**config.mk**
```make
export PLATFORM = ihp-sg13g2
export DESIGN_NAME = random_range_gen_flat
export DESIGN_NICKNAME = d
export VERILOG_FILES = /design/src/rtl/random_range_gen_pkg.sv /design/src/rtl/random_range_gen_if.sv /design/src/rtl/random_range_gen_lfsr16.sv /design/src/rtl/random_range_gen.sv /design/src/flat_wrapper.sv
export SDC_FILE = /design/constraint.sdc
export NUM_CORES = 1
export LEC_CHECK = 0
export ABC_AREA = 0
export BUFFER_PORTS_ARGS = -buffer_cell sg13g2_buf_4
export CORE_MARGIN = 20
export CORE_UTILIZATION = 50
export DETAILED_ROUTE_END_ITERATION = 10
export PLACE_DENSITY = 0.69
export SKIP_LAST_GASP = 1
export SLEW_MARGIN = 5
export SYNTH_ARGS = -nofsm -noshare
export SYNTH_HDL_FRONTEND = slang
export SYNTH_HIERARCHICAL = 1
export SYNTH_SLANG_ARGS = --single-unit
```
**constraint.sdc**
```tcl
create_clock -name clk -period 6 [get_ports clk]
set_input_delay 0.6 -clock clk [delete_from_list [all_inputs] [get_ports clk]]
set_output_delay 0.6 -clock clk [all_outputs]
set_load 0.1 [all_outputs]
```
**src/rtl/random_range_gen_pkg.sv**
```systemverilog
// Shared types and constants for the random range generator.
// Holds the FSM state encoding, LFSR taps and rejection limit.
package random_range_pkg;

  typedef enum logic [1:0] {
    IDLE,
    DIVIDE,
    DONE
  } state_t;

  localparam logic [15:0] LFSR_TAPS     = 16'hB400;
  localparam int          DEFAULT_WIDTH = 16;
  localparam int          MAX_REJECTS   = 3;

endpackage

```
**src/rtl/random_range_gen_if.sv**
```systemverilog
// Request/response bundle between the game controller and the range generator.
// The controller side uses the master modport, the generator the slave modport.
interface random_range_gen_if #(
  parameter int WIDTH = random_range_pkg::DEFAULT_WIDTH
);

  logic             req;
  logic [WIDTH-1:0] min;
  logic [WIDTH-1:0] max;
  logic             ready;
  logic             valid;
  logic [WIDTH-1:0] rand_out;

  modport master (output req, min, max, input ready, valid, rand_out);
  modport slave  (input req, min, max, output ready, valid, rand_out);

endinterface

```
**src/rtl/random_range_gen_lfsr16.sv**
```systemverilog
// Free-running 16-bit Galois LFSR (right shift); never enters the all-zero state.
// A zero SEED would lock up the register, so it is replaced by 1.
module lfsr16
  import random_range_pkg::*;
#(
  parameter logic [15:0] SEED = 16'hACE1
) (
  input  logic        clk,
  input  logic        reset,
  output logic [15:0] value
);

  localparam logic [15:0] SEED_EFF = (SEED == 16'h0000) ? 16'h0001 : SEED;

  always_ff @(posedge clk) begin
    if (reset) value <= SEED_EFF;
    else       value <= (value >> 1) ^ (value[0] ? LFSR_TAPS : 16'h0000);
  end

endmodule

```
**src/rtl/random_range_gen.sv**
```systemverilog
// Maps the LFSR value into [min, max] via a 16-step restoring modulo, behind a req/ready/valid handshake.
// Optional macro RANDOM_RANGE_GEN_REJECT_REPEAT_EN: re-draw results that repeat the previous output.
module random_range_gen
  import random_range_pkg::*;
#(
  parameter int          WIDTH = DEFAULT_WIDTH,
  parameter logic [15:0] SEED  = 16'hACE1
) (
  input logic               clk,
  input logic               reset,
  random_range_gen_if.slave bus
);

  localparam logic [WIDTH:0] SPAN_ONE  = (WIDTH + 1)'(1);
  localparam logic [WIDTH:0] SPAN_FULL = {1'b1, {WIDTH{1'b0}}};
  localparam logic [4:0]     LAST_STEP = 5'(WIDTH - 1);

  state_t           state, next_state;
  logic [15:0]      lfsr_value;
  logic [4:0]       count;
  logic [WIDTH-1:0] dvd_q, rem_q, min_q, rand_q;
  logic [WIDTH-1:0] degen_result, rem_next, result;
  logic [WIDTH:0]   span_q, span_in, trial;
  logic             valid_q, accept, degenerate, last_step;
  logic             reject_now, reject_q;

  lfsr16 #(.SEED(SEED)) u_lfsr (
    .clk   (clk),
    .reset (reset),
    .value (lfsr_value)
  );

  assign accept       = bus.req && (state == IDLE);
  assign span_in      = {1'b0, bus.max} - {1'b0, bus.min} + SPAN_ONE;
  assign degenerate   = (bus.max < bus.min) || (span_in == SPAN_ONE) || (span_in == SPAN_FULL);
  assign degen_result = ((bus.max >= bus.min) && (span_in == SPAN_FULL)) ? lfsr_value : bus.min;

  // Partial remainder stays below span, so it always fits WIDTH bits.
  assign trial     = {rem_q, dvd_q[WIDTH-1]};
  assign rem_next  = WIDTH'((trial >= span_q) ? (trial - span_q) : trial);
  assign last_step = (count == LAST_STEP);
  assign result    = rem_next + min_q;

  assign bus.ready    = reset || (state == IDLE);
  assign bus.valid    = valid_q;
  assign bus.rand_out = rand_q;

  always_ff @(posedge clk) begin
    if (reset) state <= IDLE;
    else       state <= next_state;
  end

  always_comb begin
    next_state = state;
    case (state)
      IDLE:    if (accept) next_state = degenerate ? DONE : DIVIDE;
      DIVIDE:  if (last_step) next_state = DONE;
      DONE:    next_state = reject_q ? DIVIDE : IDLE;
      default: next_state = IDLE;
    endcase
  end

  // Result and valid are registered on entry to DONE so both are visible during DONE.
  always_ff @(posedge clk) begin
    if (reset) begin
      count   <= '0;
      dvd_q   <= '0;
      rem_q   <= '0;
      min_q   <= '0;
      span_q  <= '0;
      rand_q  <= '0;
      valid_q <= 1'b0;
    end else begin
      valid_q <= 1'b0;
      case (state)
        IDLE: begin
          if (accept) begin
            min_q  <= bus.min;
            span_q <= span_in;
            dvd_q  <= lfsr_value;
            rem_q  <= '0;
            count  <= '0;
            if (degenerate) begin
              rand_q  <= degen_result;
              valid_q <= 1'b1;
            end
          end
        end
        DIVIDE: begin
          rem_q <= rem_next;
          dvd_q <= dvd_q << 1;
          count <= count + 5'd1;
          if (last_step && !reject_now) begin
            rand_q  <= result;
            valid_q <= 1'b1;
          end
        end
        DONE: begin
          if (reject_q) begin
            dvd_q <= lfsr_value;
            rem_q <= '0;
            count <= '0;
          end
        end
        default: ;
      endcase
    end
  end

`ifdef RANDOM_RANGE_GEN_REJECT_REPEAT_EN
  logic       have_prev;
  logic [1:0] rejects;

  assign reject_now = have_prev && (span_q > SPAN_ONE) && (result == rand_q) &&
                      (rejects < 2'(MAX_REJECTS));

  // A repeat is only judged once a result has been delivered since reset.
  always_ff @(posedge clk) begin
    if (reset) begin
      have_prev <= 1'b0;
      rejects   <= '0;
      reject_q  <= 1'b0;
    end else begin
      have_prev <= have_prev || valid_q;
      reject_q  <= (state == DIVIDE) && last_step && reject_now;
      if (accept)                            rejects <= '0;
      else if ((state == DONE) && reject_q)  rejects <= rejects + 2'd1;
    end
  end
`else
  assign reject_now = 1'b0;
  assign reject_q   = 1'b0;
`endif

endmodule

```
**src/flat_wrapper.sv**
```systemverilog
// flat-port wrapper written by rule: the top's interface ports become plain ports
module random_range_gen_flat import random_range_pkg::*;
#(
  parameter int          WIDTH = DEFAULT_WIDTH,
  parameter logic [15:0] SEED  = 16'hACE1
)
  (clk, reset, bus_req, bus_min, bus_max, bus_ready, bus_valid, bus_rand_out);
  random_range_gen_if #(.WIDTH(WIDTH)) bus_i ();
  input logic clk;
  input logic reset;
  input wire logic [$bits(bus_i.req)-1:0] bus_req;
  input wire logic [$bits(bus_i.min)-1:0] bus_min;
  input wire logic [$bits(bus_i.max)-1:0] bus_max;
  output wire logic [$bits(bus_i.ready)-1:0] bus_ready;
  output wire logic [$bits(bus_i.valid)-1:0] bus_valid;
  output wire logic [$bits(bus_i.rand_out)-1:0] bus_rand_out;
  assign bus_i.req = bus_req;
  assign bus_i.min = bus_min;
  assign bus_i.max = bus_max;
  assign bus_ready = bus_i.ready;
  assign bus_valid = bus_i.valid;
  assign bus_rand_out = bus_i.rand_out;
  random_range_gen #(.WIDTH(WIDTH), .SEED(SEED)) u_core (.clk(clk), .reset(reset), .bus(bus_i));
endmodule
```
Word level (Yosys, flattened, before mapping)

Index checks and enable logic that the tools add are counted.
W data, S select, Z words.

$add $sub $neg: 5
$lt $le $gt $ge: 3
Equality and inequality tests: 7
Muxes and demuxes: 21
Bitwise logic cells: 1
Reduce and logical (&&, ||, !) cells: 11

Operators with widths:

| operator                | number |
|---|---|
| $mux W16                | 8 |
| $pmux W16 S2            | 3 |
| $add A17 B1 Y17 const B | 1 |
| $eq A17 B1 Y1 const B   | 1 |
| $eq A17 B17 Y1 const B  | 1 |
| $ge A17 B17 Y1          | 1 |
| $sub A16 B16 Y17        | 1 |
| $add A16 B16 Y16        | 1 |
| $ge A16 B16 Y1          | 1 |
| $lt A16 B16 Y1          | 1 |
| $sub A16 B16 Y16        | 1 |
| $xor A15 B16 Y16        | 1 |
| $pmux W5 S2             | 1 |
| $mux W2                 | 3 |
| $ne A2 B1 Y1 const B    | 3 |
| $reduce_and A2 Y1       | 3 |
| $add A5 B1 Y5 const B   | 1 |
| $eq A5 B4 Y1 const B    | 1 |
| $mux W5                 | 1 |
| $pmux W2 S2             | 1 |
| $reduce_and A4 Y1       | 1 |
| $logic_or A1 B1 Y1      | 3 |
| $mux W1                 | 3 |
| $eq A2 B1 Y1 const B    | 1 |
| other kinds (4)         | 5 |

Bits in registers: 105
Input bits: 35
Output and inout port bits: 18
Logic and storage cells: 57

Depth between registers and ports, before layout

Gate-level depths: netlist (run 1).

Depth after elaboration: 8
Gate-level depth with buffers: 23
Depth with buffers taken out: 16

Cells and area by module

The synthesis (run 1) kept the hierarchy.

Modules (own cells, without submodules):

| module           | times used | cells an instance | area an instance (um^2) |
|---|---|---|---|
| random_range_gen | 1          | 1031              | 13236.9 |
| lfsr16           | 1          | 37                | 1012.4 |

Least setup slack after synthesis (run 1)

OpenSTA, ideal clock, no wires.

Path kind: register to register
Start: register u_core.rem_q[0]
End: register u_core.rand_q[13] (netlist: u_core/bus.rand_out[13])
Library setup time: 124 ps
Data arrival time: 2769 ps
Required time: 5876 ps
Slack: 3107 ps
Stages on the path, launching flop included: 23
Buffers on the path: 6
Period minus slack after synthesis: 2893 ps
Cell sequence: dfrbpq_1 buf_8 nand2b_2 a21o_2 a221oi_1 buf_2 o21ai_1 buf_4 a221oi_1 mux2_2 a21oi_2 a221oi_1 a221oi_1 buf_4 a21o_1 nand3_1 buf_4 a221oi_1 buf_4 o21ai_1 and3_1 or4_1 a21oi_2

Word-level cells in the longest chain between the ends: 5
Elaborated cells on any way between the ends: 6
Those cells by class: add/sub: 2; order compare: 1; mux: 3

Ends and longest elaborated chain:

| what                                                      | line                   | text |
|---|---|---|
| start, declared                                           | random_range_gen.sv:21 | `logic [WIDTH-1:0] dvd_q, rem_q, min_q, rand_q;` |
| start signal, assigned                                    | random_range_gen.sv:90 | `rem_q <= rem_next;` |
| $sub A16 B16 Y16 / $ge A17 B17 Y1 (equally long branches) | random_range_gen.sv:40 | `assign rem_next = WIDTH'((trial >= span_q) ? (trial - span_q) : trial);` |
| $mux W16 (*)                                              | random_range_gen.sv:40 |  |
| $add A16 B16 Y16 (*)                                      | random_range_gen.sv:42 | `assign result = rem_next + min_q;` |
| $mux W16 (*)                                              | random_range_gen.sv:93 | `if (last_step && !reject_now) begin` |
| $pmux W16 S2 (*)                                          | random_range_gen.sv:75 | `case (state)` |
| end signal, assigned                                      | random_range_gen.sv:84 | `rand_q <= degen_result;` |
| end signal, assigned                                      | random_range_gen.sv:94 | `rand_q <= result;` |
| end, declared                                             | random_range_gen.sv:21 |  |

Every way passes the cells marked *; elsewhere a longest branch is shown, timed or not. The select of a mux whose other input is x is not followed.
A chain may end at the register's enable or synchronous reset.

Worst setup path after layout (run 1)

Start: register u_core.rem_q[0]
End: register u_core.rand_q[15] (netlist: u_core/bus.rand_out[15])

The elaborated chain is that of the path after synthesis.

==> metrics, run 1 <==
Via density slightly above 6; CTS tree done; clock buffer count from CTS 17; kind of critical path register to register; worst vdd ir 0.00394 V; hold worst-path end u_core/u_lfsr/value[1]$_SDFF_PP0_; routed wire length a little under 30000 µm; total track usage 9.14%; Power Dens Cells approximately 120 mW/mm²; via count around 7400; Critical Path Slowest Stage Cell a221oi_1; Worst-path clk slew ~0.03 ns; share of cells above drive strength 1 roughly 6.8%; Top-Level Pins 53; Flop pwr share about half; sequential share of the synthesized area between 30% and 40%; buffer levels on the longest clock path 2; Slew headroom between 70 and 80%; reg2reg path depth 16; die area between 0.04 and 0.05 mm²; period utilization 63.9%; Power Total about 0.002 W; Tapcells 0; post-route ant nets 0; quantity of I/O buffers inserted on ports between 50 and 60; Comb power frac 17.8%; later-pin clock latency in the skew report ~0.30 ns; std cell rows 43; Hold Buf Count CTS 0; H-tree depth 4; Synth Register Bits 105; cell with the most instances after synthesis nor2_1; drt pass-1 iters 4; Final Max Tran Viols 0; Setup crit end kind register; Top delay family on crit path compound AO/OA/AOI/OAI gates; Net Sw Frac between 20% and 30%; Final Hold Viols 0; Post-Synthesis Cells around 1100; Worst Skew roughly 0.0037 ns; Synth top cells by count 132 x nor2_1, 128 x a21oi_1, 111 x nand2_1, 105 x dfrbpq_1, 68 x buf_1; clock root cell buf_8; area fraction of the dominant cell type after synthesis 36.1%; Top FF cell, synth dfrbpq_1; Initial Util around 52%; hold-critical path depth 1; grt ovf 0; Tightest Hold Check Type register to register; vias in the first global route between 7000 and 8000; actual slew at the worst max-slew pin between 0.5 and 0.6 ns; Synth cell types 36; Post-CTS Resized 0; Hold Crit Start u_core/u_lfsr/value[2]$_SDFF_PP0_; DRC viols 0; critical path startpoint category register; DIE HEIGHT between 200 and 250 µm; clk sinks approximately 110; Cell Area, Synth 0.0143 mm²; warnings from Yosys 5; Max FO, Critical Path 8; Setup TNS 0 ns; Clk pwr share just over 30%; Critical Path AT approximately 4.0 ns; Reg2Reg Setup Slack 2.17 ns; Antenna diodes 0; P_leak about 770 nW; initial drt markers ~380; Post-CTS Setup Repair Bufs 0; crit path time final about 3.8 ns; Max Cap Viol 0; Area Growth Syn to Fin 13.4%; core box area between 0.02 and 0.03 mm²; WP data required roughly 6.2 ns; unrepaired setup endpoints after global routing no; crit path cell chain nor2b_1 > a21o_2 > a221oi_1 > o21ai_1 > a221oi_1 > mux2_2 > a21oi_2 > a221oi_1 > a221oi_1 > a21o_1 > nand3_1 > a221oi_1 > nor4_1 > nor4_1 > or3_1 > nand3_1; first-pass GRT wire length approximately 47000 µm; achievable clock frequency roughly 260 MHz; routed length per instance about 24 µm; max-fanout violation count 1; FF-to-FF End u_core/bus.rand_out[15]$_SDFFE_PP0P_; Layout Nets approximately 1200; Internal roughly 0.0015 W; Yosys top cell by area dfrbpq_1; P_sw between 0.0004 and 0.0005 W; CP most frequent cell a221oi_1; initial antenna violation count 0; Mean Syn Cell Area about 13 µm²; Buf/Inv on CP 0; largest net degree at the start of global routing 17; outcome complete, but fails checks; CP max stage delay roughly 0.48 ns; top post-synthesis cells by area dfrbpq_1 36%, a21oi_1 8.1%, nor2_1 6.7%, xnor2_1 6.6%, nand2_1 5.7%; detailed placer's ending HPWL 23900 µm; Placer Congestion 0.518; Reg2Reg Launch Point u_core/rem_q[0]$_SDFFE_PP0P_; setup violators final 0; failing checks fanout limit; Die X approximately 210 µm
cell type report:
class | count | area, µm²
clock buffers | 17 | 749
clock inverters | 7 | 38.1
fillers | 1556 | 11200
inverters | 45 | 245
multi-input cells | 824 | 8040
flip-flops and latches | 105 | 5140
tie cells | 105 | 762
repair buffers | 110 | 1180
kinds of logic (layout without fill, tap and decap cells):
| family | count (synthesis) | after routing | synth area share, % |
|---|---|---|---|
| AOI/OAI and AO/OA | 271 | 271 | 19.4 |
| xor gates and xnor gates | 83 | 83 | 8.45 |
| buffers and inverters | 137 | 179 | 7.39 |
| DFF | 105 | 105 | 36.1 |
| muxes | 7 | 7 | 0.904 |
| other | 2 | 105 | 0.102 |
| and+or+nand+nor | 463 | 463 | 27.7 |
through the flow:
stage | area, µm² | cells | hold slack, ns | util (%) | worst slack, ns
after floorplan | 15000 | 1171 | 0.265 | - | 3.11
after global placement | 15400 | 1189 | 0.291 | 56.1 | 2.40
after detailed placement | 15400 | 1189 | 0.292 | 56.1 | 2.27
after CTS | 16200 | 1213 | 0.301 | 59.0 | 2.24
after global routing | 16200 | 1213 | 0.316 | 59.0 | 1.95
final | 16200 | 1213 | 0.293 | 59.0 | 2.17
cells in the final DEF, fill, tap and decap left out, types with 20 or more instances in the layout:
cell type    n
nor3_1      27
xnor2_1     65
buf_4       52
a221oi_1    34
a22oi_1     25
o21ai_1     66
tiehi      105
nor2_1     132
inv_1       52
nor2b_1     37
nand2_1    111
nand3_1     20
a21oi_1    128
buf_1       58
nand2b_1    44
dfrbpq_1   105
power groups by stage:
stage               Clock (W)  Sequential, W  Combinational [W]
detailed placement          0        0.00105           0.000351
global route         0.000647        0.00104           0.000395
CTS                  0.000623        0.00104           0.000353
finish               0.000612        0.00104           0.000356
floorplan                   0        0.00106           0.000247
global placement            0        0.00104           0.000349
flip-flops by register name, indices dropped and copies added, names as in the netlist:
| name | flops |
|---|---|
| u_core/bus.rand_out | 16 |
| u_core/bus.valid | 1 |
| u_core/count | 5 |
| u_core/dvd_q | 16 |
| u_core/min_q | 16 |
| u_core/rem_q | 16 |
| u_core/span_q | 17 |
| u_core/state | 2 |
| u_core/u_lfsr/value | 16 |
worst max-delay path by stage:
stage                                            start                                    to  slack, ns  depth (start not counted)
after CTS                 u_core/rem_q[0]$_SDFFE_PP0P_  u_core/bus.rand_out[15]$_SDFFE_PP0P_       2.24                         16
after floorplan           u_core/rem_q[0]$_SDFFE_PP0P_  u_core/bus.rand_out[13]$_SDFFE_PP0P_       3.11                         22
final                     u_core/rem_q[0]$_SDFFE_PP0P_  u_core/bus.rand_out[15]$_SDFFE_PP0P_       2.17                         16
after global routing      u_core/rem_q[0]$_SDFFE_PP0P_  u_core/bus.rand_out[15]$_SDFFE_PP0P_       1.95                         16
after detailed placement  u_core/rem_q[0]$_SDFFE_PP0P_  u_core/bus.rand_out[15]$_SDFFE_PP0P_       2.27                         16
after global placement    u_core/rem_q[0]$_SDFFE_PP0P_  u_core/bus.rand_out[15]$_SDFFE_PP0P_       2.40                         16
routing by layer:
| metal | vias to the layer above | routed length [µm] | track usage [%] |
|---|---|---|---|
| Metal5 | - | 0 | 0 |
| Metal4 | 0 | 959 | 0 |
| Metal3 | 179 | 13700 | 15.3 |
| Metal2 | 3383 | 14900 | 22.0 |
| Metal1 | 3868 | - | - |
Power figures use the tool's default switching activity.
==> run 2, diff against run 1 <==
--- a/config.mk
+++ b/config.mk
@@ -10,7 +10,7 @@
 export CORE_MARGIN = 20
 export CORE_UTILIZATION = 50
 export DETAILED_ROUTE_END_ITERATION = 10
-export PLACE_DENSITY = 0.69
+export PLACE_DENSITY = 0.71
 export SKIP_LAST_GASP = 1
 export SLEW_MARGIN = 5
 export SYNTH_ARGS = -nofsm -noshare
==> constraint.sdc (replaced) <==
create_clock -name clk -period 3.2 [get_ports clk]
set_input_delay 0.32 -clock clk [delete_from_list [all_inputs] [get_ports clk]]
set_output_delay 0.32 -clock clk [all_outputs]
set_load 0.1 [all_outputs]
==> run 2 against run 1 <==
Against the previous run: non-clock buffer count is 23 higher; largest cell class unchanged; combinational power is 92% higher; first-iteration DRC count is 3.9% higher; largest power group unchanged; critical endpoint is now u_core/bus.rand_out[13]$_SDFFE_PP0P_; die area stayed put; sequential share of layout area is 0.38 points lower; sequential cell count stayed put; highest routed layer is now Metal5; register-to-register slack worse by 2.0 ns; worst hold slack worse by 0.11 ns; via count is 1.3% higher; critical path depth is 2 higher; the flow still finishes with violations (fanout limit); clock-buffer cell count stayed put.
==> metrics, run 2 (synthesized netlist as in run 1, its figures left out) <==
setup violators final 0 (unchanged); clk sinks 105 (unchanged); Clk pwr share 30.4% (about the same); WP data required 3.38 ns (-2.80 ns); quantity of I/O buffers inserted on ports 52 (unchanged); Max Cap Viol 0 (unchanged); std cell rows 43 (unchanged); achievable clock frequency 326 MHz (+25%); post-layout util 59.7% (+0.74 points); register bank with the most flops u_core/span_q; die area 0.0436 mm² (unchanged); Comb power frac 18.1% (+0.3 points); initial antenna violation count 0 (unchanged); Area Growth Syn to Fin 14.8%; vias in the first global route 7428 (-0.44%); outcome complete, but fails checks; Reg2Reg Launch Point u_core/span_q[0]$_SDFFE_PP0P_; max-fanout violation count 1 (unchanged); routed wire length 29800 µm (+1.1%); Antenna diodes 0 (unchanged); Setup crit end kind register; Tapcells 0 (unchanged); initial drt markers 399 (+3.9%); P_sw 0.000875 W (+88%); Initial Util 52.0% (unchanged); Die X 209 µm (unchanged); drt pass-1 iters 5 (+1); Max FO, Critical Path 6 (-2); Setup TNS 0 ns (unchanged); Critical Path Slowest Stage Cell a221oi_1; later-pin clock latency in the skew report 0.30 ns (about the same); Worst Skew 0.00840 ns (+0.00465 ns); buffer levels on the longest clock path 2 (unchanged); CP max stage delay 0.27 ns (-0.21 ns); max FFs per register 17 (unchanged); Placer Congestion 0.525 (+1.2%); Power Total 0.00377 W (+88%); Fill cells 1531 (-1.6%); H-tree depth 4 (unchanged); Final Max Tran Viols 0 (unchanged); clock buffer count from CTS 17 (unchanged); Worst-path clk slew 0.03 ns (about the same); post-route ant nets 0 (unchanged); first-pass GRT wire length 47600 µm (+0.96%); CP most frequent cell a221oi_1; Critical Path AT 3.24 ns (-0.77 ns); Flop pwr share 51.5% (-0.2 points); detailed placer's ending HPWL 23800 µm (-0.31%); period utilization 95.9% (+32 points); critical path startpoint category register; DRC viols 0 (unchanged); commonest non-fill, non-tap cell in the layout nor2_1; Power Dens Cells 230 mW/mm² (+86%); commonest non-fill, non-tap cells in the layout 132 x nor2_1, 128 x a21oi_1, 110 x nand2_1; Net Sw Frac 23.2% (about the same); share of cells above drive strength 1 7.20% (+0.44 points); Final Hold Viols 0 (unchanged); crit path cell chain nor2b_2 > a21o_2 > a221oi_1 > buf_1 > o21ai_1 > nand3_1 > a221oi_1 > o21ai_1 > a21oi_1 > xor2_1 > a221oi_1 > and4_1 > a221oi_1 > buf_2 > o21ai_1 > a21oi_1 > or4_1 > a21oi_2; Placed Cells 1204 (+1.3%); grt ovf 0 (unchanged); failing checks fanout limit; total track usage 9.13% (-0.015 points); actual slew at the worst max-slew pin 0.510 ns (-0.0472 ns); Worst Hold Margin 0.187 ns (-0.105 ns); Final Instance Count excl. Fillers 1236 (+1.9%); Top-Level Pins 53 (unchanged); via count 7529 (+1.3%); Hold Crit Start reset; largest net degree at the start of global routing 17 (unchanged); CTS tree done; Slew headroom 79.7% (+1.9 points); Hold Buf Count CTS 0 (unchanged); Via density 6.09 (-0.55%); crit path launch u_core/span_q[0]$_SDFFE_PP0P_; P_leak 764 nW (-1.1%); kind of critical path register to register; Layout Nets 1266 (+1.9%); core box area 0.0274 mm² (unchanged); routed length per instance 24.1 µm (-0.82%); worst vdd ir 0.00537 V (+36%); Tightest Hold Check Type input pin to register; DIE HEIGHT 209 µm (unchanged); clock root cell buf_8; crit path time final 3.07 ns (-0.763 ns); Internal 0.00289 W (+88%)
==> run 2: changes by cell type in the layout (fill, tap and decap cells not counted), sizes merged <==
cell / delta
buf: +23
==> run 2: through the flow <==
stage | cell area [µm²] | setup WS, ns
final | 16400 | 0.132
after global routing | 16400 | -0.0476
after global placement | 15500 | 0.120
after floorplan | 15000 | 0.307
after detailed placement | 15500 | 0.0702
after CTS | 16300 | 0.116
==> run 2: critical path, delay by kind of cell, from the launching register on <==
family                    cells  cell delay (ns)
and+or+nand+nor               4             0.69
buffers and inverters         2             0.27
xor gates and xnor gates      1             0.16
DFF                           1             0.21
AOI/OAI and AO/OA            11             1.62
==> run 2: worst paths after layout <==
kind / endpoint / slack, ns / cells after the start
setup / recovery: u_core/bus.rand_out[13]$_SDFFE_PP0P_ / 0.13 / 18
hold / removal: u_core/min_q[14]$_SDFFE_PP0P_ / 0.19 / 2
setup reg to reg: u_core/bus.rand_out[13]$_SDFFE_PP0P_ / 0.13 / 18
hold reg to reg: u_core/u_lfsr/value[8]$_SDFF_PP0_ / 0.28 / 1
==> run 2: power groups by stage <==
stage / Sequential, W / Combinational [W] / Clock, W
2_1_floorplan: 0.00198 / 0.000464 / 0
3_3_place_gp: 0.00195 / 0.000656 / 0
3_5_place_dp: 0.00196 / 0.000663 / 0
4_1_cts: 0.00194 / 0.000668 / 0.00116
5_1_grt: 0.00195 / 0.000755 / 0.00121
6_report: 0.00194 / 0.000684 / 0.00115
==> run 2: per-layer routing <==
layer,up-vias,routed length [µm],global-route usage (%)
Metal1,3928,-,-
Metal2,3417,15600,22.9
Metal3,182,13000,14.2
Metal4,2,1140,0.433
Metal5,-,23,0
==> run 2: area by class of cell <==
| type | instances | area, µm² | area share [%] |
|---|---|---|---|
| tie cells | 105 | 762 | 4.66 |
| multi-input cells | 824 | 8070 | 49.3 |
| clock inverters | 7 | 38.1 | 0.233 |
| inverters | 45 | 245 | 1.50 |
| flip-flops and latches | 105 | 5150 | 31.5 |
| repair buffers | 133 | 1350 | 8.23 |
| clock buffers | 17 | 749 | 4.58 |
==> run 2: timing repair <==
| action | in CTS | in global routing |
|---|---|---|
| gates resized for setup | 0 | 6 |
| endpoints found under the setup margin | 0 | 10 |
| setup buffers | 0 | 8 |
==> run 3, diff against run 2 <==
--- a/config.mk
+++ b/config.mk
@@ -7,6 +7,7 @@
 export LEC_CHECK = 0
 export ABC_AREA = 0
 export BUFFER_PORTS_ARGS = -buffer_cell sg13g2_buf_4
+export CORE_ASPECT_RATIO = 0.75
 export CORE_MARGIN = 20
 export CORE_UTILIZATION = 50
 export DETAILED_ROUTE_END_ITERATION = 10
==> constraint.sdc (replaced) <==
create_clock -name clk -period 2.51 [get_ports clk]
set_input_delay 0.251 -clock clk [delete_from_list [all_inputs] [get_ports clk]]
set_output_delay 0.251 -clock clk [all_outputs]
set_load 0.1 [all_outputs]
==> run 3 against run 2 <==
Against the previous run: the flow finishes with violations (fanout limit, setup timing); clock power increased by 28%; critical path type unchanged; sequential power increased by 27%; final cell count increased by 14%; design area increased by 9.0%; fmax increased by 3.2%; largest cell class unchanged; critical path depth increased by 4; non-clock buffer count increased by 175; die area increased by 0.32%.
==> metrics, run 3 (synthesized netlist as in run 1, its figures left out) <==
drt pass-1 iters 5 (unchanged); CTS tree done; Top-Level Pins 53 (unchanged); total track usage 10.3% (+1.2 points); commonest non-fill, non-tap cell in the layout buf_1; setup violators final 10 (+10); max FFs per register 17 (unchanged); H-tree depth 4 (unchanged); initial antenna violation count 0 (unchanged); WP data required 2.69 ns (-0.69 ns); core box area 0.0272 mm² (-0.72%); clock buffer count from CTS 17 (unchanged); DIE HEIGHT 186 µm (-11%); Tapcells 0 (unchanged); actual slew at the worst max-slew pin 0.332 ns (-0.178 ns); Critical Path AT 3.16 ns (-0.08 ns); Setup TNS -3.60 ns (-3.60 ns); achievable clock frequency 336 MHz (+3.2%); worst vdd ir 0.0167 V (+210%); Die X 235 µm (+13%); routed wire length 33200 µm (+11%); Layout Nets 1441 (+14%); Initial Util 52.4% (+0.38 points); Power Total 0.00493 W (+31%); register bank with the most flops u_core/span_q; grt ovf 0 (unchanged); Multi-input gate area 0.00815 mm² (+0.99%); Fill cells 1484 (-3.1%); kind of critical path register to register; Hold Buf Count CTS 0 (unchanged); period utilization 118% (+23 points); Final Hold Viols 0 (unchanged); Area Growth Syn to Fin 25.1%; crit path time final 2.97 ns (-0.0957 ns); Reg2Reg Setup Slack -0.46 ns (-0.59 ns); quantity of I/O buffers inserted on ports 52 (unchanged); largest net degree at the start of global routing 17 (unchanged); detailed placer's ending HPWL 26800 µm (+13%); P_leak 672 nW (-12%); via count 8235 (+9.4%); Slew headroom 86.8% (+7.1 points); Worst Skew 0.00908 ns (+0.000684 ns); Setup crit end kind register; Max FO, Critical Path 6 (unchanged); Power Dens Cells 277 mW/mm² (+20%); max-fanout violation count 1 (unchanged); first-pass GRT wire length 52100 µm (+9.5%); Tightest Hold Check Type input pin to register; std cell rows 37 (-14%); Final Max Tran Viols 0 (unchanged); Via density 5.84 (-4.2%); vias in the first global route 8107 (+9.1%); routed length per instance 23.5 µm (-2.5%); DRC viols 0 (unchanged); unrepaired setup endpoints after global routing yes; initial drt markers 574 (+44%); clk sinks 105 (unchanged); Placer Congestion 0.526 (+0.27%); Worst-path clk slew 0.03 ns (about the same); Antenna diodes 0 (unchanged); critical path startpoint category register; buffer levels on the longest clock path 2 (unchanged); post-route ant nets 0 (unchanged); commonest non-fill, non-tap cells in the layout 237 x buf_1, 130 x nor2_1, 122 x a21oi_1; die area 0.0437 mm² (+0.32%); setup ws final -0.462 ns (-0.594 ns); outcome complete, but fails checks; later-pin clock latency in the skew report 0.30 ns (about the same); clock root cell buf_8; failing checks fanout limit, setup timing; Max Cap Viol 0 (unchanged); register area 0.00515 mm² (unchanged); share of cells above drive strength 1 8.58% (+1.4 points)
run 3: metrics by stage:
stage                     hold WS (ns)  std cells  util [%]  instance area [µm²]  worst slack [ns]
after floorplan                  0.265       1171         -                15000            -0.342
after global placement           0.294       1363      61.4                16700            -0.321
after detailed placement         0.296       1363      61.4                16700            -0.401
after CTS                       0.0836       1404      64.9                17600            -0.357
after global routing            0.0855       1411      65.6                17800            -0.659
final                            0.112       1411      65.6                17800            -0.462
run 3: critical path, cell delays in order, from the launching register on:
cell and delay (ns):
dfrbpq_1 0.20, xnor2_1 0.12, nand4_1 0.21, nor4_2 0.18
o21ai_1 0.11, buf_2 0.11, a221oi_1 0.12, buf_2 0.12
mux2_2 0.19, a21oi_2 0.08, a221oi_1 0.09, buf_1 0.09
a221oi_1 0.14, buf_2 0.12, a21o_1 0.08, nand3_1 0.14
a221oi_1 0.16, buf_2 0.14, buf_1 0.09, xnor2_1 0.09
a21oi_1 0.08, mux2_1 0.12, and2_1 0.08
run 3: per-layer routing:
layer / global-route usage, % / routed length (µm) / vias to the layer above
Metal1: - / - / 4282
Metal2: 22.8 / 15200 / 3687
Metal3: 18.6 / 16500 / 266
Metal4: 0.123 / 1500 / 0
Metal5: 0 / 0 / -
run 3: report_power, final:
part           internal [W]  switching, W  total (W)
clock network      0.000963      0.000506    0.00147
registers           0.00240     0.0000656    0.00247
logic              0.000401      0.000598   0.000999
total               0.00376       0.00117    0.00493
run 3: layout make-up:
| type | count | share of cell area, % |
|---|---|---|
| Multi-Input combinational cell | 824 | 45.7 |
| Sequential cell | 105 | 28.9 |
| Timing Repair Buffer | 308 | 15.4 |
| Tie cell | 105 | 4.28 |
| Clock buffer | 17 | 4.20 |
| Inverter | 45 | 1.37 |
| Clock inverter | 7 | 0.214 |
run 3: path summary, 6_finish.rpt:
| check | cells after the start | from | endpoint |
|---|---|---|---|
| max | 22 | u_core/rem_q[11]$_SDFFE_PP0P_ | u_core/bus.rand_out[12]$_SDFFE_PP0P_ |
| max reg2reg | 22 | u_core/rem_q[11]$_SDFFE_PP0P_ | u_core/bus.rand_out[12]$_SDFFE_PP0P_ |
| min reg2reg | 2 | u_core/bus.rand_out[1]$_SDFFE_PP0P_ | u_core/bus.rand_out[1]$_SDFFE_PP0P_ |
| min | 2 | reset | u_core/u_lfsr/value[1]$_SDFF_PP0_ |
run 3: what timing repair did:
action | in CTS | in global routing
endpoints found under the hold margin | 0 | 0
setup buffers | 18 | 16
resized for setup | 5 | 20
setup endpoints to repair | 10 | 19
pin swaps | 15 | 40
